This design was run with a modified .lib file in place of the original IHP SG13G2 PDK's. Gate delays, capacitances and power were changed (see the excerpt below), so these are not the results of the original IHP SG13G2. The PDK's .lef, .gds and wire RC files are unchanged.

### src/rtl/cadr_clk_pkg.sv
// Shared types and helpers for the CADR machine-cycle sequencer.
// FSM state encoding, delay-line tap indices and the speed-to-tap mapping.
package cadr_clk_pkg;

  typedef enum logic [1:0] {
    IDLE,
    LAUNCH,
    WAIT_RISE,
    WAIT_FALL
  } state_e;

  // Delay-line tap indices (tap[0] is the 50 ns output).
  localparam logic [2:0] TAP_50  = 3'd0;
  localparam logic [2:0] TAP_100 = 3'd1;
  localparam logic [2:0] TAP_150 = 3'd2;
  localparam logic [2:0] TAP_200 = 3'd3;
  localparam logic [2:0] TAP_250 = 3'd4;

  // Terminating tap for a cycle: the long-cycle control overrides speed.
  function automatic logic [2:0] speed_to_tap(input logic [1:0] speed, input logic ilong);
    logic [2:0] t;
    if (ilong) begin
      t = TAP_250;
    end else begin
      case (speed)
        2'd0:    t = TAP_100;
        2'd1:    t = TAP_150;
        2'd2:    t = TAP_200;
        default: t = TAP_250;
      endcase
    end
    return t;
  endfunction

endpackage

### src/rtl/cadr_cycle_timer_tap_edge_sync.sv
// Multi-flop synchronizer for the asynchronous delay-line taps, followed by
// a per-bit rise/fall detector producing single-clk pulses.
module tap_edge_sync #(
  parameter int W      = 5,
  parameter int STAGES = 2
) (
  input  logic         clk,
  input  logic         reset_n,
  input  logic [W-1:0] d_i,
  output logic [W-1:0] rise_o,
  output logic [W-1:0] fall_o
);

  logic [W-1:0] sync_q [STAGES];
  logic [W-1:0] prev_q;

  // Shift the raw taps through the synchronizer and keep one delayed copy for edge detection.
  always_ff @(posedge clk) begin
    if (!reset_n) begin
      for (int i = 0; i < STAGES; i++) sync_q[i] <= '0;
      prev_q <= '0;
    end else begin
      sync_q[0] <= d_i;
      for (int i = 1; i < STAGES; i++) sync_q[i] <= sync_q[i-1];
      prev_q <= sync_q[STAGES-1];
    end
  end

  assign rise_o = sync_q[STAGES-1] & ~prev_q;
  assign fall_o = ~sync_q[STAGES-1] & prev_q;

endmodule

### src/rtl/cadr_cycle_timer.sv
// CADR machine-cycle sequencer: launches a pulse into the delay line, waits
// for the selected tap to rise and fall, and emits TPCLK/TPWP/TPTSE.
// Optional feature macro: CYCLE_COUNT_EN adds the cyc_count output.
module cadr_cycle_timer
  import cadr_clk_pkg::*;
#(
  parameter int SYNC_STAGES = 2,
  parameter int TIMEOUT     = 64
`ifdef CYCLE_COUNT_EN
  , parameter int CNT_W     = 32
`endif
) (
  input  logic             clk,
  input  logic             reset_n,
  input  logic [4:0]       tap,
  input  logic [1:0]       speed,
  input  logic             ilong,
  input  logic             run,
  input  logic             step_req,
  output logic             td_in,
  output logic             tpclk,
  output logic             tpwp,
  output logic             tptse,
  output logic             busy,
  output logic             fault
`ifdef CYCLE_COUNT_EN
  , output logic [CNT_W-1:0] cyc_count
`endif
);

  localparam int WD_W = $clog2(TIMEOUT + 1);

  logic [4:0]      tap_rise, tap_fall;
  state_e          state_q;
  logic [2:0]      sel_q;
  logic [WD_W-1:0] wd_q;
  logic            td_in_q, tptse_q, tpclk_q, tpwp_q, fault_q, step_q;
  logic            step_rise, launch, wd_expired;

  tap_edge_sync #(.W(5), .STAGES(SYNC_STAGES)) u_tap_sync (
    .clk     (clk),
    .reset_n (reset_n),
    .d_i     (tap),
    .rise_o  (tap_rise),
    .fall_o  (tap_fall)
  );

  // A step edge only counts when nothing is in flight (tpclk cycle is still busy).
  assign step_rise  = step_req & ~step_q;
  assign launch     = ~fault_q & (run | (step_rise & ~tpclk_q));
  assign wd_expired = (wd_q == WD_W'(TIMEOUT));

  // Cycle sequencer with registered outputs; watchdog restarts on every state entry.
  always_ff @(posedge clk) begin
    if (!reset_n) begin
      state_q <= IDLE;
      sel_q   <= TAP_100;
      wd_q    <= '0;
      td_in_q <= 1'b0;
      tptse_q <= 1'b0;
      tpclk_q <= 1'b0;
      tpwp_q  <= 1'b0;
      fault_q <= 1'b0;
      step_q  <= 1'b0;
    end else begin
      step_q  <= step_req;
      tpclk_q <= 1'b0;
      tpwp_q  <= 1'b0;
      wd_q    <= wd_q + WD_W'(1);
      case (state_q)
        IDLE: begin
          if (launch) begin
            state_q <= LAUNCH;
            sel_q   <= speed_to_tap(speed, ilong);
            td_in_q <= 1'b1;
            tptse_q <= 1'b1;
            wd_q    <= '0;
          end
        end
        LAUNCH: begin
          state_q <= WAIT_RISE;
          wd_q    <= '0;
        end
        WAIT_RISE: begin
          if (tap_rise[TAP_50]) tpwp_q <= 1'b1;
          if (tap_rise[sel_q]) begin
            state_q <= WAIT_FALL;
            td_in_q <= 1'b0;
            tptse_q <= 1'b0;
            wd_q    <= '0;
          end else if (wd_expired) begin
            state_q <= IDLE;
            td_in_q <= 1'b0;
            tptse_q <= 1'b0;
            fault_q <= 1'b1;
            wd_q    <= '0;
          end
        end
        WAIT_FALL: begin
          if (tap_fall[sel_q]) begin
            state_q <= IDLE;
            tpclk_q <= 1'b1;
            wd_q    <= '0;
          end else if (wd_expired) begin
            state_q <= IDLE;
            td_in_q <= 1'b0;
            tptse_q <= 1'b0;
            fault_q <= 1'b1;
            wd_q    <= '0;
          end
        end
        default: state_q <= IDLE;
      endcase
    end
  end

  assign td_in = td_in_q;
  assign tptse = tptse_q;
  assign tpclk = tpclk_q;
  assign tpwp  = tpwp_q;
  assign fault = fault_q;
  // The tpclk clock still counts as busy so a step edge there is not accepted.
  assign busy  = (state_q != IDLE) | tpclk_q;

`ifdef CYCLE_COUNT_EN
  logic [CNT_W-1:0] cnt_q;

  // Count completed cycles; aborts never produce tpclk so they are not counted.
  always_ff @(posedge clk) begin
    if (!reset_n) cnt_q <= '0;
    else if (tpclk_q) cnt_q <= cnt_q + CNT_W'(1);
  end

  assign cyc_count = cnt_q;
`endif

endmodule

### config.mk
export PLATFORM = ihp-sg13g2
export DESIGN_NAME = cadr_cycle_timer
export DESIGN_NICKNAME = d
export VERILOG_FILES = /design/src/rtl/cadr_clk_pkg.sv /design/src/rtl/cadr_cycle_timer_tap_edge_sync.sv /design/src/rtl/cadr_cycle_timer.sv
export SDC_FILE = /design/constraint.sdc
export NUM_CORES = 1
export LEC_CHECK = 0
export ABC_AREA = 1
export BUFFER_PORTS_ARGS = -buffer_cell sg13g2_buf_4
export CELL_PAD_IN_SITES_DETAIL_PLACEMENT = 1
export CELL_PAD_IN_SITES_GLOBAL_PLACEMENT = 1
export CORE_MARGIN = 20
export CORE_UTILIZATION = 30
export DETAILED_ROUTE_END_ITERATION = 12
export LIB_FILES = /design/modified/sg13g2_stdcell_typ_1p20V_25C.lib
export PLACE_DENSITY = 0.62
export SLEW_MARGIN = 30
export SYNTH_ARGS = -nofsm -noshare
export SYNTH_HDL_FRONTEND = slang
export SYNTH_HIERARCHICAL = 1
export SYNTH_SLANG_ARGS = --single-unit
### constraint.sdc
create_clock -name clk -period 2.1 [get_ports clk]
set_clock_uncertainty 0.1 [all_clocks]
set_input_delay 0.105 -clock clk [delete_from_list [all_inputs] [get_ports clk]]
set_output_delay 0.105 -clock clk [all_outputs]
set_load 0.1 [all_outputs]
### ihp-sg13g2_excerpts/config.mk
# Some lines of ihp-sg13g2/config.mk
# A value set with ?= is a default, which the design's own settings replace.
export DONT_USE_CELLS += \
sg13g2_lgcp_1 \
sg13g2_sighold \
sg13g2_slgcp_1 \
sg13g2_dfrbp_2
export IO_PLACER_V ?= Metal2
export IO_PLACER_H ?= Metal3
export MIN_ROUTING_LAYER    ?= Metal2
export MAX_ROUTING_LAYER    ?= Metal5
### ihp-sg13g2_excerpts/tech.lef
# Some lines of ihp-sg13g2/lef/sg13g2_tech.lef
LAYER Metal2
  TYPE ROUTING ;
  DIRECTION VERTICAL ;
  PITCH 0.48 ;
  WIDTH 0.20 ;
END Metal2
LAYER Metal3
  TYPE ROUTING ;
  DIRECTION HORIZONTAL ;
  PITCH 0.42 ;
  WIDTH 0.20 ;
END Metal3
LAYER Metal4
  TYPE ROUTING ;
  DIRECTION VERTICAL ;
  PITCH 0.48 ;
  WIDTH 0.20 ;
END Metal4
LAYER Metal5
  TYPE ROUTING ;
  DIRECTION HORIZONTAL ;
  PITCH 0.42 ;
  WIDTH 0.20 ;
END Metal5
# Some lines of ihp-sg13g2/lef/sg13g2_stdcell.lef
SITE CoreSite
  CLASS CORE ;
  SIZE 0.48 BY 3.78 ;
END CoreSite
### ihp-sg13g2_excerpts/setRC.tcl
# Some lines of ihp-sg13g2/setRC.tcl
# kohm/um and pF/um, for estimates until the routed wires are extracted.
set_layer_rc -layer Metal2 -resistance 2.53519E-03 -capacitance 1.69121E-04
set_layer_rc -layer Metal3 -resistance 1.54329E-03 -capacitance 1.82832E-04
set_layer_rc -layer Metal4 -resistance 6.31424E-04 -capacitance 1.66454E-04
set_layer_rc -layer Metal5 -resistance 6.84051E-04 -capacitance 8.57431E-05
set_wire_rc -signal -resistance 2.07259E-03 -capacitance 1.73072E-04
set_wire_rc -clock -resistance 2.48603E-03 -capacitance 1.44812E-04
### ihp-sg13g2_excerpts/modified/cells.lib
/* modified .lib (not the original values) */
/* An excerpt, not the whole library; the values are the modified ones that the flow read. Cells:
   for some kinds of gate, the type with the most instances after synthesis (run 1). Some cells of
   the worst setup path after layout (run 1) are included. Delay tables are given for some arcs of
   that path, cut to the rows and columns near its slews and loads. Further tables are examples,
   with their first few index points only. Other cells, attributes and tables are omitted. */
/* /design/modified/sg13g2_stdcell_typ_1p20V_25C.lib (modified) */
library (sg13g2_stdcell_typ_1p20V_25C) {
  delay_model : table_lookup;
  capacitive_load_unit (1,pf);
  leakage_power_unit : "1pW";
  time_unit : "1ns";
  voltage_unit : "1V";
  input_threshold_pct_fall : 50;
  input_threshold_pct_rise : 50;
  nom_voltage : 1.2;
  output_threshold_pct_fall : 50;
  output_threshold_pct_rise : 50;
  slew_lower_threshold_pct_fall : 20;
  slew_lower_threshold_pct_rise : 20;
  slew_upper_threshold_pct_fall : 80;
  slew_upper_threshold_pct_rise : 80;
  power_lut_template (POWER_7x7ds1) {
    variable_1 : input_transition_time;
    variable_2 : total_output_net_capacitance;
  }
  lu_table_template (TIMING_DELAY_7x7ds1) {
    variable_1 : input_net_transition;
    variable_2 : total_output_net_capacitance;
  }
  power_lut_template (passive_POWER_7x1ds1) {
    variable_1 : input_transition_time;
  }
  cell (sg13g2_and3_1) {
    area : 12.7008;
    cell_leakage_power : 133.462;
    pin (X) {
      direction : "output";
      function : "(A*B*C)";
      timing () {
        related_pin : "A";
        timing_sense : positive_unate;
        timing_type : combinational;
        cell_rise (TIMING_DELAY_7x7ds1) {
          index_1 ("0.0186, 0.0966");
          index_2 ("0.001, 0.0234, 0.039");
          values ( \
            "0.0970924, 0.178749, 0.226229", \
            "0.131436, 0.213643, 0.261435" \
          );
        }
      }
    }
    pin (A) {
      direction : "input";
      capacitance : 0.00192715;
    }
    pin (B) {
      direction : "input";
      capacitance : 0.00191095;
    }
    pin (C) {
      direction : "input";
      capacitance : 0.00191708;
    }
  }
  cell (sg13g2_buf_16) {
    area : 45.36;
    cell_leakage_power : 1122.17;
    pin (X) {
      direction : "output";
      function : "A";
    }
    pin (A) {
      direction : "input";
      capacitance : 0.0163679;
    }
  }
  cell (sg13g2_buf_4) {
    area : 14.5152;
    pin (X) {
      direction : "output";
      function : "A";
      timing () {
        related_pin : "A";
        timing_sense : positive_unate;
        timing_type : combinational;
        cell_rise (TIMING_DELAY_7x7ds1) {
          index_1 ("0.0186, 0.0966");
          index_2 ("0.001, 0.0936, 0.156");
          values ( \
            "0.0807835, 0.166978, 0.217163", \
            "0.128321, 0.215864, 0.265788" \
          );
        }
      }
    }
    pin (A) {
      direction : "input";
      capacitance : 0.00355406;
    }
  }
  cell (sg13g2_dfrbpq_1) {
    area : 48.9888;
    cell_leakage_power : 581.988;
    pin (Q) {
      direction : "output";
      function : "IQ";
      timing () {
        related_pin : "CLK";
        timing_sense : non_unate;
        timing_type : rising_edge;
        cell_rise (TIMING_DELAY_7x7ds1) {
          index_1 ("0.0186, 0.0966, 0.174");
          index_2 ("0.001, 0.0234");
          values ( \
            "0.162564, 0.230418", \
            "0.201638, 0.27009", \
            "0.228334, 0.29666" \
          );
        }
      }
    }
    pin (CLK) {
      direction : "input";
      capacitance : 0.00310204;
      internal_power () {
        rise_power (passive_POWER_7x1ds1) {
          index_1 ("0.0186, 0.0966");
          values ( \
            "0.0100526, 0.00970106" \
          );
        }
      }
    }
    pin (D) {
      direction : "input";
      capacitance : 0.00158997;
    }
    pin (RESET_B) {
      direction : "input";
      capacitance : 0.00569706;
    }
    ff (IQ,IQN) {
      clear : "RESET_B'";
      clocked_on : "CLK";
      next_state : "D";
    }
  }
  cell (sg13g2_inv_1) {
    area : 5.4432;
    cell_leakage_power : 63.0032;
    pin (Y) {
      direction : "output";
      function : "!(A)";
      timing () {
        related_pin : "A";
        timing_sense : negative_unate;
        timing_type : combinational;
        cell_rise (TIMING_DELAY_7x7ds1) {
          index_1 ("0.0966, 0.174, 0.3294");
          index_2 ("0.001, 0.0234");
          values ( \
            "0.0485967, 0.155402", \
            "0.0603403, 0.196457", \
            "0.074969, 0.259966" \
          );
        }
      }
      internal_power () {
        related_pin : "A";
        rise_power (POWER_7x7ds1) {
          index_1 ("0.0186, 0.0966");
          index_2 ("0.001, 0.0234, 0.039");
          values ( \
            "0.00115396, 0.00148392, 0.00147939", \
            "0.00115362, 0.00130025, 0.00135851" \
          );
        }
      }
    }
    pin (A) {
      direction : "input";
      capacitance : 0.0031542;
    }
  }
  cell (sg13g2_nand2_1) {
    area : 7.2576;
    cell_leakage_power : 69.8712;
    pin (Y) {
      direction : "output";
      function : "!(A*B)";
      internal_power () {
        related_pin : "B";
        rise_power (POWER_7x7ds1) {
          index_1 ("0.0186, 0.0966, 0.174");
          index_2 ("0.001, 0.0234, 0.039");
          values ( \
            "0.00109335, 0.00117604, 0.00116221", \
            "0.00100784, 0.00109974, 0.00110265", \
            "0.00107305, 0.00106518, 0.00108598" \
          );
        }
      }
    }
    pin (A) {
      direction : "input";
      capacitance : 0.00213559;
    }
    pin (B) {
      direction : "input";
      capacitance : 0.00220381;
    }
  }
  cell (sg13g2_nand2b_1) {
    area : 9.072;
    pin (Y) {
      direction : "output";
      function : "!(!A_N*B)";
      timing () {
        related_pin : "B";
        timing_sense : negative_unate;
        timing_type : combinational;
        cell_rise (TIMING_DELAY_7x7ds1) {
          index_1 ("0.0186, 0.0966, 0.174");
          index_2 ("0.001, 0.0234, 0.039");
          values ( \
            "0.0261567, 0.0904872, 0.133911", \
            "0.0523392, 0.133828, 0.178331", \
            "0.0661732, 0.168479, 0.217948" \
          );
        }
      }
    }
    pin (A_N) {
      direction : "input";
      capacitance : 0.00165921;
    }
    pin (B) {
      direction : "input";
      capacitance : 0.00223877;
    }
  }
  cell (sg13g2_nor2_1) {
    area : 7.2576;
    cell_leakage_power : 130.19;
    pin (Y) {
      direction : "output";
      function : "!(A+B)";
      timing () {
        related_pin : "A";
        timing_sense : negative_unate;
        timing_type : combinational;
        cell_rise (TIMING_DELAY_7x7ds1) {
          index_1 ("0.0186, 0.0966");
          index_2 ("0.001, 0.0234, 0.039");
          values ( \
            "0.0629219, 0.259375, 0.394044", \
            "0.0984159, 0.30606, 0.441182" \
          );
        }
      }
    }
    pin (A) {
      direction : "input";
      capacitance : 0.00240214;
    }
    pin (B) {
      direction : "input";
      capacitance : 0.00230606;
    }
  }
  cell (sg13g2_o21ai_1) {
    area : 9.072;
    cell_leakage_power : 94.98;
    pin (Y) {
      direction : "output";
      function : "!((A1+A2)*B1)";
      timing () {
        related_pin : "A1";
        timing_sense : negative_unate;
        timing_type : combinational;
        cell_rise (TIMING_DELAY_7x7ds1) {
          index_1 ("0.0186, 0.0966, 0.174");
          index_2 ("0.001, 0.0234");
          values ( \
            "0.062831, 0.210209", \
            "0.0896274, 0.24067", \
            "0.107051, 0.266739" \
          );
        }
      }
    }
    pin (A1) {
      direction : "input";
      capacitance : 0.00266352;
    }
    pin (A2) {
      direction : "input";
      capacitance : 0.00263907;
    }
    pin (B1) {
      direction : "input";
      capacitance : 0.00253561;
    }
  }
  cell (sg13g2_or3_1) {
    area : 12.7008;
    cell_leakage_power : 154.842;
    pin (X) {
      direction : "output";
      function : "(A+B+C)";
      timing () {
        related_pin : "C";
        timing_sense : positive_unate;
        timing_type : combinational;
        cell_fall (TIMING_DELAY_7x7ds1) {
          index_1 ("0.0186, 0.0966");
          index_2 ("0.001, 0.0234, 0.039");
          values ( \
            "0.127283, 0.211717, 0.255118", \
            "0.159675, 0.244844, 0.287903" \
          );
        }
      }
    }
    pin (A) {
      direction : "input";
      capacitance : 0.00197161;
    }
    pin (B) {
      direction : "input";
      capacitance : 0.001921;
    }
    pin (C) {
      direction : "input";
      capacitance : 0.00182634;
    }
  }
  cell (sg13g2_tiehi) {
    area : 7.2576;
    cell_leakage_power : 69.0987;
    pin (L_HI) {
      direction : "output";
      function : "1";
    }
  }
  cell (sg13g2_xnor2_1) {
    area : 14.5152;
    cell_leakage_power : 194.767;
    pin (Y) {
      direction : "output";
      function : "!(A^B)";
      timing () {
        related_pin : "A";
        timing_sense : non_unate;
        timing_type : combinational;
        cell_rise (TIMING_DELAY_7x7ds1) {
          index_1 ("0.0186, 0.0966");
          index_2 ("0.001, 0.0234");
          values ( \
            "0.0511323, 0.17523", \
            "0.0770215, 0.205468" \
          );
        }
      }
    }
    pin (A) {
      direction : "input";
      capacitance : 0.00601532;
    }
    pin (B) {
      direction : "input";
      capacitance : 0.00544449;
    }
  }
}
Results with the modified .lib:
# After elaboration in Yosys (flattened, before gate mapping)
# Memories as Yosys holds them, arrays and structs flattened.
# Cells that the tools add are included.
[word_totals]
ff_bits = 23
ram_bits = 10
input_bits = 12
out_inout_bits = 6
wordCells = 81
n_memories = 1
[memory_table]
columns = ["memory", "depth", "width", "read_ports", "rd_ports_with_merged_regs", "write_ports", "line", "text"]
rows = [
  ["u_tap_sync.sync_q", 2, 5, 2, 0, 2, "cadr_cycle_timer_tap_edge_sync.sv:14", "logic [W-1:0] sync_q [STAGES];"],
]
[classes]
add_sub_neg = 1
n_lt_le_gt_ge = 1
n_eq_ne = 9
mux = 35
bitwise = 14
reduce_logical = 10
[ops]
columns = ["op", "count"]
rows = [
  ["7-bit two-way mux", 4],
  ["7-bit one-hot mux with 4 select lines", 1],
  ["1-bit two-way mux", 16],
  ["5-bit bitwise AND", 2],
  ["5-bit two-way mux", 2],
  ["5-bit inverter", 2],
  ["3-bit one-hot mux with 3 select lines", 1],
  ["2-bit two-way mux", 4],
  ["2-bit one-hot mux with 4 select lines", 1],
  ["7-bit by 1-bit adder with 7-bit output (second input constant)", 1],
  ["7-bit equality test (second input constant)", 1],
  ["1-bit binary-select mux with 3-bit select", 2],
  ["2-bit equality test (second input constant)", 3],
  ["2-bit != test (second input constant)", 3],
  ["1-bit one-hot mux with 3 select lines", 2],
  ["2-bit AND reduction", 3],
  ["3-bit AND reduction", 2],
  ["2-bit by 1-bit equality test with 1-bit output (second input constant)", 2],
  ["2-bit zero test", 2],
  ["3-bit by 4-bit less-than comparator with 1-bit output (second input constant)", 1],
  ["1-bit bitwise OR", 4],
  ["2-bit nonzero test", 2],
  ["1-bit bitwise AND", 3],
  ["3-bit two-way mux", 1],
  ["3 further kinds", 5],
]

# Depth between registers and ports, before layout
# Gate-level depths: netlist (run 1).
[depth]
ltp_word = 7
mapped_depth = 13
ltp_nobuf = 13

# By module
# Netlist (run 1), hierarchy kept.
[modules_own_cells]
columns = ["mod", "instances", "cells_each", "area_each_um2", "seq_area_each_um2"]
rows = [
  ["cadr_cycle_timer", 1, 155, 1979.5, 881.8],
  ["tap_edge_sync", 1, 77, 1213.8, 734.8],
]

# Worst setup path after synthesis (run 1)
# OpenSTA, ideal clock, no wires.
[synth_timing]
path_type = "register to register"
start = "register tpclk_q (netlist: tpclk)"
end = "register wd_q[0]"
setup_ns = 0.123
arrival_time_ns = 1.068
required_time_ns = 1.877
setup_slack_ns = 0.809
stages_incl_launch_ff = 10
path_buffers = 1
synth_period_minus_slack_ns = 1.291
cell_sequence = "dfrbpq_1 inv_1 nand3b_1 nand2b_1 nand2_1 nand2_1 nand3_1 buf_4 nand3b_1 inv_1"
[synth_via]
elab_chain_len = 6
[synth_rtl]
columns = ["element", "line", "text"]
rows = [
  ["start, declared", "cadr_cycle_timer.sv:37", "logic td_in_q, tptse_q, tpclk_q, tpwp_q, fault_q, step_q;"],
  ["start signal, assigned", "cadr_cycle_timer.sv:61", "tpclk_q <= 1'b0;"],
  ["start signal, assigned", "cadr_cycle_timer.sv:67", "tpclk_q <= 1'b0;"],
  ["start signal, assigned", "cadr_cycle_timer.sv:102", "tpclk_q <= 1'b1;"],
  ["1-bit inverter", "cadr_cycle_timer.sv:50", "assign launch = ~fault_q & (run | (step_rise & ~tpclk_q));"],
  ["1-bit bitwise AND", "cadr_cycle_timer.sv:50", ""],
  ["1-bit bitwise OR", "cadr_cycle_timer.sv:50", ""],
  ["1-bit bitwise AND", "cadr_cycle_timer.sv:50", ""],
  ["7-bit two-way mux", "cadr_cycle_timer.sv:72", "if (launch) begin"],
  ["7-bit one-hot mux with 4 select lines", "cadr_cycle_timer.sv:70", "case (state_q)"],
  ["end signal, assigned", "cadr_cycle_timer.sv:69", "wd_q <= wd_q + WD_W'(1);"],
  ["end, declared", "cadr_cycle_timer.sv:36", "logic [WD_W-1:0] wd_q;"],
]
# Every way passes these cells.
# A chain may end at the register's enable or synchronous reset.

# Final worst setup path (run 1)
[layout_timing]
start = "input step_req"
end = "register sel_q[0]"
[layout_via]
elab_chain_len = 5
[layout_rtl]
columns = ["element", "line", "text"]
rows = [
  ["start, declared", "cadr_cycle_timer.sv:19", "input logic step_req,"],
  ["1-bit bitwise AND", "cadr_cycle_timer.sv:49", "assign step_rise = step_req & ~step_q;"],
  ["1-bit bitwise AND", "cadr_cycle_timer.sv:50", ""],
  ["1-bit bitwise OR", "cadr_cycle_timer.sv:50", ""],
  ["1-bit bitwise AND", "cadr_cycle_timer.sv:50", ""],
  ["2-bit AND reduction (no line)", "n/a", ""],
  ["end signal, assigned", "cadr_cycle_timer.sv:74", "sel_q <= speed_to_tap(speed, ilong);"],
  ["end, declared", "cadr_cycle_timer.sv:35", "logic [2:0] sel_q;"],
]
# Every way passes these cells.

# Use of the excerpt's cells after synthesis (run 1)
[synth_cell_usage]
columns = ["cell_type", "count", "area_um2"]
rows = [
  ["nand2_1", 60, 435.5],
  ["inv_1", 55, 299.4],
  ["dfrbpq_1", 33, 1616.6],
  ["nand2b_1", 7, 63.5],
  ["nor2_1", 6, 43.5],
  ["xnor2_1", 4, 58.1],
  ["o21ai_1", 3, 27.2],
  ["tiehi", 2, 14.5],
  ["buf_16", 1, 45.4],
  ["buf_4", 1, 14.5],
  ["and3_1", 1, 12.7],
  ["or3_1", 1, 12.7],
  ["other types (7)", 58, 549.8],
  ["total", 232, 3193.3],
]

# Slew, load and delay along the final worst setup path (run 1)
# Loads are pin plus wire capacitance. Wire resistance can move a delay away from a plain table lookup.
[layout_launch]
path_type = "input to register"
input_arrival_ns = 0.1050
[layout_path_arcs]
columns = ["cell_type", "arc", "edges", "input_wire_delay_ns", "input_transition_ns", "fanout", "output_load_pF", "arc_delay_ns"]
rows = [
  ["dlygate4sd3_1", "A -> X", "rise -> rise", 0.0000, 0.0001, 1, 0.0045, 0.3961],
  ["buf_4", "A -> X", "rise -> rise", 0.0000, 0.0452, 2, 0.0074, 0.1030],
  ["nand3b_1", "C -> Y", "rise -> fall", 0.0000, 0.0298, 1, 0.0046, 0.0855],
  ["nand2b_1", "B -> Y", "fall -> rise", 0.0000, 0.0652, 1, 0.0042, 0.0526],
  ["nand2_1", "A -> Y", "rise -> fall", 0.0000, 0.0401, 3, 0.0166, 0.1056],
  ["inv_1", "A -> Y", "fall -> rise", 0.0001, 0.1055, 2, 0.0070, 0.0793],
  ["nand2_1", "A -> Y", "rise -> fall", 0.0000, 0.0617, 4, 0.0126, 0.0967],
  ["or3_1", "C -> X", "fall -> fall", 0.0002, 0.0947, 1, 0.0021, 0.1630],
  ["dlygate4sd3_1", "A -> X", "fall -> fall", 0.0000, 0.0360, 1, 0.0035, 0.4300],
  ["nand3_1", "A -> Y", "fall -> rise", 0.0000, 0.0436, 1, 0.0022, 0.0370],
]
[layout_capture]
arrival_time_ns = 1.6543
required_time_ns = 2.1353
setup_slack_ns = 0.4810

Results with the modified .lib:
==> flow_summary_export.csv, run 1 <==
group,metric,value,unit
worst_setup_path,path_cells,"dlygate4sd3_1, buf_4, nand3b_1, nand2b_1, nand2_1, inv_1, nand2_1, or3_1, dlygate4sd3_1, nand3_1",
sta,finalCriticalPeriod,1.619,ns
sta,hold_violations,0,
worst_setup_path,critPathMaxStageDelay,0.43,ns
worst_setup_path,cp_max_fo,4,
sta,drv_fanout,0,
detailed_routing,drt_iter0_drc,30,
floorplanning,std_cell_rows,26,
clock_tree,ctsHoldBuffers,9,
synth,synth_cells,232,
clock_tree,clk_latency,0.26,ns
worst_setup_path,critPathRequiredTime,2.14,ns
placement,dpl.hpwl,3.693,mm
layout,nets,313,
detailed_routing,drtAntennaViolNets,0,
min_path,whs_path_depth,5,
synth,yosysWarnings,4,
sta,setup_viol,0,
power_and_ir_drop,vdd_drop_max,2475,uV
detailed_routing,via_per_inst,4.402,
global_route,grt-ovfl-total,0,
synth,syn-cell-area,3193,um2
clock_tree,clock_sinks,33,
min_path,min_to,"sel_q[1]",
synth,yosys-top-cells-area,"dfrbpq_1, nand2_1, inv_1, nand3_1, nand2_2",
layout,drive_gt1_share,17.32,%
sta,max_freq,617.7,MHz
floorplanning,coreArea,10100,um2
run,max_cap_violations,0,
layout,antennaDiodeCount,0,
synth,synth_seq_cells,33,
clock_tree,cts_tree,"done",
sta,fin_ws,0.4810,ns
clock_tree,root_buffer,"buf_4",
clock_tree,clock_path_buffers,2,
worst_setup_path,reg2reg_slack,0.59,ns
detailed_routing,firstDrtPassIters,4,
global_route,grt_pass1_vias,1500,
synth,synth_top_area_cell,"dfrbpq_1",
run_status,run_status,"finished clean",
detailed_routing,drc,0,
clock_tree,cts-htree-levels,3,
synth,synth.distinct_cells,19,
placement,globalplace.congestion,0.4721,
global_route,grt_usage,3.735,%
layout,fillCellCount,769,
min_path,hp-class,"in -> reg",
clock_tree,numCtsBuffers,9,
synth,yosysTopAreaCellShare,50.63,%
synth,ys_seq_area_share,50.63,%
worst_setup_path,critPathSlowestCell,"dlygate4sd3_1",
worst_setup_path,reg2reg_depth,9,
sta,drv_slew,0,
sta,period_share,77.10,%
global_route,grt_pass1_wl,8.424,mm
sta,rsz0062_at_grt,"no",
sta,slew_headroom,91.03,%
clock_tree,post_cts_resized,0,
placement,dp_slack,0.8738,ns
worst_setup_path,cp-start-kind,"primary input",
floorplanning,io_pins,18,
detailed_routing,num_vias,1347,
layout,final_core_util,39.05,%
worst_setup_path,critPathKind,"in -> reg",
global_route,grt_max_degree,9,
global_route,antenna_found_initial,0,
synth,syn_area_per_cell,13.76,um2
power_and_ir_drop,leakage,426.0,nW
floorplanning,die_w,143.2,um
worst_setup_path,crit_arrival,1.65,ns
floorplanning,dieArea,20500,um2
floorplanning,start_util,31.63,%
sta,finalSetupTns,0,ns
floorplanning,num_tap_cells,0,
clock_tree,post-cts-setup-buffers,0,
clock_tree,path_clk_slew,0.05,ns
floorplanning,fp.dieH,143.2,um
detailed_routing,routedWlPerCell,15.74,um
sta,worst_slew_pin_slew,0.2250,ns
min_path,holdCritStartpoint,"speed[1]",
placement,io_buffers,17,
worst_setup_path,endpoint_kind,"flop",
layout,syn_to_final_growth,23.47,%
worst_setup_path,timing.rr.start,"tpclk",
detailed_routing,drt_wl_total,4.817,mm
power_and_ir_drop,p_per_area,329.9,nW/um2
worst_setup_path,r2r_end,"sel_q[0]",
[metrics by stage]
stage / std cells / power [W] / cell area (um2) / hold WS, ns
2_1_floorplan: 263 / 0.0009992 / 3418 / 0.09153
3_3_place_gp: 281 / 0.001048 / 3627 / 0.1560
3_5_place_dp: 281 / 0.001052 / 3627 / 0.1573
4_1_cts: 306 / 0.001318 / 3943 / 0.04765
5_1_grt: 306 / 0.001378 / 3943 / 0.05148
6_report: 306 / 0.001301 / 3943 / 0.06695
[critical path: cells and delay by family]
family | cells | cell delay (ns)
simple gates | 6 | 0.55
buf+inv | 4 | 1.01
[synthesized netlist by cell type]
library cell / instances
buf_4: 1
inv_1: 55
nand4_1: 3
nand2_1: 60
nand2_2: 12
buf_16: 1
buf_1: 1
inv_2: 13
nor2_1: 6
tiehi: 2
nand3_1: 22
o21ai_1: 3
or3_1: 1
nand2b_1: 7
dfrbpq_1: 33
and3_1: 1
nor2_2: 2
xnor2_1: 4
nand3b_1: 5
[flip-flops by register name, summed over array words and instances, names as in the netlist]
signal / flops
u_tap_sync/sync_q: 10
wd_q: 7
u_tap_sync/prev_q: 5
sel_q: 3
state_q: 2
fault: 1
step_q: 1
td_in: 1
tpclk: 1
tptse: 1
tpwp: 1
[layout by cell type (no fill, tap or decap)]
cell type and instances:
and3_1 1, buf_1 4, buf_4 26, dfrbpq_1 33, dlygate4sd3_1 9, inv_1 62
inv_2 13, nand2_1 60, nand2_2 12, nand2b_1 7, nand3_1 22, nand3b_1 5
nand4_1 3, nor2_1 6, nor2_2 2, o21ai_1 3, or3_1 1, tiehi 33
xnor2_1 4
[cells by family (layout without fill, tap and decap cells)]
logic type / count (synthesis) / after routing / share of synthesized area, %
and+or+nand+nor: 119 / 119 / 31.82
buffers and inverters: 71 / 114 / 14.43
DFF: 33 / 33 / 50.63
xor gates and xnor gates: 4 / 4 / 1.818
AOI/OAI and AO/OA: 3 / 3 / 0.8523
other: 2 / 33 / 0.4545
[layout make-up]
class / instances / area, um2 / share of cell area (%)
tie: 33 / 239.5 / 6.075
clock buffer: 9 / 130.6 / 3.313
clock inverter: 7 / 38.10 / 0.9664
multi-input combinational: 126 / 1101 / 27.93
sequential: 33 / 1617 / 41.00
inverter: 68 / 393.7 / 9.986
timing repair buffer: 30 / 422.8 / 10.72
[worst max path at each step]
stage / slack, ns / endpoint / depth (start not counted) / start
global placement: 0.92 / wd_q[5] / 10 / u_tap_sync/sync_q[0][8]
floorplan: 0.81 / wd_q[0] / 9 / tpclk
CTS: 0.48 / sel_q[0] / 10 / step_req
finish: 0.48 / sel_q[0] / 10 / step_req
detailed placement: 0.87 / wd_q[0] / 10 / u_tap_sync/sync_q[0][7]
global route: 0.42 / sel_q[0] / 10 / step_req
[power by group]
| part | internal (W) | total [W] | switching (W) |
|---|---|---|---|
| sequential | 0.000822 | 0.000845 | 0.0000237 |
| clock | 0.0000860 | 0.000257 | 0.000171 |
| combinational | 0.0000511 | 0.000199 | 0.000147 |
[routing by layer]
metal	up-vias	share of wire (%)	routed length (um)	GRT usage (%)
Metal1	808	-	-	-
Metal2	537	55	2663	9.407
Metal3	2	45	2146	5.935
Metal4	0	0.15	7	0
Metal5	-	0	0	0
Note: power is estimated with default switching activity, not from simulation.
==> run 2, diff against run 1 <==
--- a/config.mk
+++ b/config.mk
@@ -13,7 +13,7 @@
 export CORE_UTILIZATION = 30
 export DETAILED_ROUTE_END_ITERATION = 12
 export LIB_FILES = /design/modified/sg13g2_stdcell_typ_1p20V_25C.lib
-export PLACE_DENSITY = 0.62
+export PLACE_DENSITY = 0.64
 export SLEW_MARGIN = 30
 export SYNTH_ARGS = -nofsm -noshare
 export SYNTH_HDL_FRONTEND = slang
==> constraint.sdc (replaced) <==
create_clock -name clk -period 1.35 [get_ports clk]
set_clock_uncertainty 0.1 [all_clocks]
set_input_delay 0.0675 -clock clk [delete_from_list [all_inputs] [get_ports clk]]
set_output_delay 0.0675 -clock clk [all_outputs]
set_load 0.1 [all_outputs]
Results with the modified .lib:
==> run 2 against run 1 <==
Net effect:
- setup slack got worse by 0.29 ns
- die area unchanged
- sequential cell count stayed put
- utilization rose by 0.29 points
- first-iteration DRC count grew 130%
- worst hold slack lost 0.036 ns
- global-route usage about the same
- clock power grew 54%
- final cell count rose by 0.98%
- clock-buffer cell count unchanged
- cell area grew 0.74%
- critical endpoint is now td_in
- highest routed layer is now Metal3
==> flow_summary_export.csv, run 2 (synthesis results as in run 1) <==
group,metric,value,unit
power_and_ir_drop,leakage,429.8,nW
sta,drv_fanout,0,
clock_tree,numCtsBuffers,9,
floorplanning,start_util,31.63,%
layout,antennaDiodeCount,0,
floorplanning,fp.dieH,143.2,um
clock_tree,clock_path_buffers,2,
global_route,antenna_found_initial,0,
sta,rsz0062_at_grt,"no",
detailed_routing,firstDrtPassIters,3,
detailed_routing,drt_wl_total,4.875,mm
placement,dpl_cell_area,3642,um2
worst_setup_path,cp-start-kind,"flop",
layout,stdcell_count,309,
clock_tree,clk_latency,0.26,ns
sta,max_freq,863.4,MHz
floorplanning,die_w,143.2,um
clock_tree,clock_sinks,33,
layout,syn_to_final_growth,24.37,%
detailed_routing,drc,0,
worst_setup_path,critPathKind,"reg -> reg",
clock_tree,cts_tree,"done",
run,max_cap_violations,0,
global_route,grt_max_degree,9,
placement,dp_slack,0.1812,ns
layout,regMostFlops,"u_tap_sync/sync_q",
global_route,grt-ovfl-total,0,
power_and_ir_drop,p_per_area,509.7,nW/um2
worst_setup_path,crit_arrival,1.19,ns
sta,worst_slew_pin_slew,0.2199,ns
floorplanning,std_cell_rows,26,
worst_setup_path,endpoint_kind,"flop",
floorplanning,dieArea,20500,um2
worst_setup_path,critPathRequiredTime,1.38,ns
clock_tree,cts-htree-levels,3,
layout,final_area,3972,um2
global_route,grt_pass1_vias,1510,
clock_tree,path_clk_slew,0.05,ns
sta,finalSetupTns,0,ns
clock_tree,root_buffer,"buf_4",
layout,reg_top3,"u_tap_sync/sync_q (10), wd_q (7), u_tap_sync/prev_q (5)",
worst_setup_path,critPathSlowestCell,"dfrbpq_1",
placement,dpl.hpwl,3.797,mm
sta,setup_viol,0,
sta,fin_ws,0.1918,ns
placement,dp_cells,283,
floorplanning,num_tap_cells,0,
global_route,grt_usage,3.710,%
layout,layout_commonest_cell,"inv_1",
detailed_routing,routedWlPerCell,15.78,um
layout,nets,316,
floorplanning,coreArea,10100,um2
clock_tree,post_cts_resized,0,
run_status,run_status,"finished clean",
placement,io_buffers,17,
layout,final_core_util,39.34,%
floorplanning,io_pins,18,
worst_setup_path,cp_max_fo,3,
layout,drive_gt1_share,17.48,%
sta,finalCriticalPeriod,1.158,ns
worst_setup_path,crit_path_frequent_cell,"nand2_1",
sta,hold_violations,0,
layout,layout_common_cells,"inv_1, nand2_1, dfrbpq_1, tiehi, buf_4",
power_and_ir_drop,vdd_drop_max,7144,uV
worst_setup_path,critPathMaxStageDelay,0.20,ns
detailed_routing,drtAntennaViolNets,0,
placement,globalplace.congestion,0.4732,
detailed_routing,drt_iter0_drc,70,
sta,period_share,85.79,%
sta,drv_slew,0,
layout,largest_reg_flops,10,
global_route,grt_pass1_wl,8.366,mm
detailed_routing,via_per_inst,4.450,
worst_setup_path,path_cells,"inv_1, nand2_1, inv_1, nand2_1, nand3_1, nand3_1, nand2_1, nand2_1, nand2_1, inv_1, nand2_1, inv_1, nor2_1",
min_path,hp-class,"in -> reg",
detailed_routing,num_vias,1375,
sta,slew_headroom,91.23,%
==> run 2: final timing paths <==
check	from	endpoint	slack, ns	cells after the start
hold / removal	speed[1]	sel_q[1]	0.03	5
setup / recovery	u_tap_sync/sync_q[0][8]	td_in	0.19	13
setup reg to reg	u_tap_sync/sync_q[0][8]	td_in	0.19	13
hold reg to reg	u_tap_sync/sync_q[0][4]	u_tap_sync/sync_q[0][9]	0.17	2
==> run 2: through the flow <==
step	total power [W]	hold WS, ns
floorplan	0.001554	0.05403
global placement	0.001629	0.1266
detailed placement	0.001636	0.1306
CTS	0.002048	0.02310
global route	0.002147	0.05152
finish	0.002024	0.03063
==> run 2: area by class of cell <==
cell class / instances / area (um2)
clock buffers: 9 / 130.6
clock inverters: 7 / 38.10
fillers: 756 / 6124
inverters: 68 / 393.7
multi-input cells: 126 / 1101
flip-flops and latches: 33 / 1617
tie cells: 33 / 239.5
repair buffers: 33 / 451.8
==> run 2: routing by layer <==
metal   routed length (um)  track usage, %  vias to the layer above
Metal5                   0               0                        -
Metal3                2137           5.935                        0
Metal1                   -               -                      814
Metal2                2738           9.292                      561
Metal4                   0               0                        0
==> run 2: critical path: cells and delay by family, from the launching register on <==
kind                   cells  cell delay (ns)
and+or+nand+nor            9             0.57
DFF                        1             0.20
buffers and inverters      4             0.16
==> run 2: what timing repair did <==
item	CTS	global route
hold endpoints to repair	11	0
hold buffers	9	0
setup endpoints to repair	0	4
setup buffers	0	1
==> run 2: power by group <==
part / switching, W / internal (W)
combinational: 0.000230 / 0.0000840
clock: 0.000261 / 0.000134
sequential: 0.0000373 / 0.00128
==> run 3, diff against run 2 <==
--- a/config.mk
+++ b/config.mk
@@ -6,14 +6,14 @@
 export NUM_CORES = 1
 export LEC_CHECK = 0
 export ABC_AREA = 1
-export BUFFER_PORTS_ARGS = -buffer_cell sg13g2_buf_4
 export CELL_PAD_IN_SITES_DETAIL_PLACEMENT = 1
 export CELL_PAD_IN_SITES_GLOBAL_PLACEMENT = 1
 export CORE_MARGIN = 20
 export CORE_UTILIZATION = 30
 export DETAILED_ROUTE_END_ITERATION = 12
+export DONT_BUFFER_PORTS = 1
 export LIB_FILES = /design/modified/sg13g2_stdcell_typ_1p20V_25C.lib
-export PLACE_DENSITY = 0.64
+export PLACE_DENSITY = 0.61
 export SLEW_MARGIN = 30
 export SYNTH_ARGS = -nofsm -noshare
 export SYNTH_HDL_FRONTEND = slang
Results with the modified .lib:
==> run 3 against run 2 <==
Net effect:
- sequential share of layout area increased by 0.91 points
- die area unchanged
- routed wire length increased by 2.6%
- clock power increased by 1%
- sequential power about the same
- cell area decreased by 2.2%
- worst hold slack improved by 0.058 ns
- utilization decreased by 0.86 points
- final cell count decreased by 1.6%
- combinational power decreased by 2%
- critical path type is now in -> reg
- largest cell class unchanged
- largest power group unchanged
- highest routed layer is now Metal4
==> flow_summary_export.csv, run 3 (synthesis results as in run 1) <==
group,metric,value,unit
placement,dpl.hpwl,3.547,mm
global_route,grt_usage,3.725,%
clock_tree,path_clk_slew,0.05,ns
sta,rsz0062_at_grt,"no",
sta,period_share,93.67,%
detailed_routing,route.metal3.wl,2.244,mm
floorplanning,die_w,143.2,um
power_and_ir_drop,total_power,0.002025,W
worst_setup_path,critPathRequiredTime,1.40,ns
global_route,grt_pass1_wl,8.100,mm
floorplanning,fp.dieH,143.2,um
run_status,run_status,"finished clean",
floorplanning,num_tap_cells,0,
clock_tree,root_buffer,"buf_4",
layout,drive_gt1_share,13.16,%
clock_tree,clock_sinks,33,
power_and_ir_drop,vdd_drop_max,5664,uV
layout,syn_to_final_growth,21.65,%
floorplanning,io_pins,18,
clock_tree,clock_path_buffers,2,
layout,fillCellCount,766,
detailed_routing,drt_wl_total,5.004,mm
global_route,antenna_found_initial,0,
worst_setup_path,critPathKind,"in -> reg",
global_route,grt-ovfl-total,0,
sta,max_freq,790.8,MHz
floorplanning,std_cell_rows,26,
placement,dp_cells,267,
detailed_routing,routedWlPerCell,16.46,um
sta,finalCriticalPeriod,1.265,ns
sta,drv_slew,0,
layout,reg_top3,"u_tap_sync/sync_q (10), wd_q (7), u_tap_sync/prev_q (5)",
detailed_routing,wl_metal2,2.741,mm
sta,drv_fanout,0,
clock_tree,cts_tree,"done",
detailed_routing,metal4WireLength,17,um
detailed_routing,drt_iter0_drc,52,
worst_setup_path,crit_arrival,1.32,ns
global_route,grt_pass1_vias,1427,
power_and_ir_drop,p_per_area,521.2,nW/um2
layout,stdcell_count,304,
worst_setup_path,cp-start-kind,"primary input",
power_and_ir_drop,leakage,432.7,nW
sta,finalSetupTns,0,ns
global_route,grt_max_degree,29,
layout,antennaDiodeCount,0,
layout,layout_commonest_cell,"inv_1",
sta,setup_viol,0,
sta,slew_headroom,80.86,%
detailed_routing,top_layer_used,"Metal4",
sta,hold_violations,0,
layout,final_core_util,38.48,%
detailed_routing,num_vias,1372,
sta,worst_slew_pin_slew,0.4800,ns
placement,globalplace.congestion,0.4732,
run,max_cap_violations,0,
detailed_routing,via_per_inst,4.513,
placement,io_buffers,0,
layout,largest_reg_flops,10,
clock_tree,clk_latency,0.27,ns
layout,layout_common_cells,"inv_1, nand2_1, dfrbpq_1, tiehi, nand3_1",
clock_tree,numCtsBuffers,9,
layout,nets,311,
worst_setup_path,endpoint_kind,"flop",
floorplanning,dieArea,20500,um2
detailed_routing,firstDrtPassIters,4,
floorplanning,coreArea,10100,um2
clock_tree,cts-htree-levels,3,
detailed_routing,drc,0,
worst_setup_path,cp_max_fo,3,
detailed_routing,drtAntennaViolNets,0,
floorplanning,start_util,31.63,%
min_path,hp-class,"in -> reg",
layout,regMostFlops,"u_tap_sync/sync_q",
[run 3: path summary, 6_finish.rpt]
kind,from,to,slack (ns),cells after the start
worst min-delay path,run,sel_q[1],0.09,7
worst max-delay path,speed[0],sel_q[1],0.09,7
worst min register to register,u_tap_sync/sync_q[0][3],u_tap_sync/sync_q[0][8],0.17,2
worst max register to register,u_tap_sync/sync_q[0][8],wd_q[0],0.19,11
[run 3: where the power goes]
part	switching, W	internal, W	total (W)
clock network	0.000266	0.000134	0.000400
registers	0.0000374	0.00128	0.00132
logic	0.000232	0.0000768	0.000309
[run 3: metrics by stage]
step                setup WS [ns]  area (um2)  hold slack, ns
floorplan                 0.05883        3418         0.05403
detailed placement         0.1573        3404         0.05674
global placement           0.1913        3404         0.05513
global route             0.005443        3885          0.1258
finish                    0.08545        3885         0.08852
CTS                       0.07329        3834         0.08622
[run 3: repair_timing]
| item | in CTS | in global routing |
|---|---|---|
| endpoints found under the hold margin | 33 | 0 |
| setup buffers | 0 | 1 |
| resized for setup | 0 | 2 |
| hold buffers | 16 | 0 |
| endpoints found under the setup margin | 0 | 9 |
[run 3: cell type report]
class                           instances  area (um2)  share of cell area, %
Clock inverter                          7       38.10                 0.9809
Timing Repair Buffer                   28       357.4                  9.201
Multi-Input combinational cell        126        1109                  28.54
Tie cell                               33       239.5                  6.165
Clock buffer                            9       130.6                  3.363
Sequential cell                        33        1617                  41.62
Inverter                               68       393.7                  10.14
[run 3: metal layers]
layer   up-vias  GRT usage [%]
Metal1      805              -
Metal2      563          9.361
Metal3        4          5.935
Metal4        0              0
Metal5        -              0
[run 3: critical path, stage by stage]
cell	delay (ns)
dlygate4sd3_1	0.44
nand2_1	0.04
dlygate4sd3_1	0.41
nand4_1	0.14
o21ai_1	0.11
nand2_1	0.06
inv_1	0.04
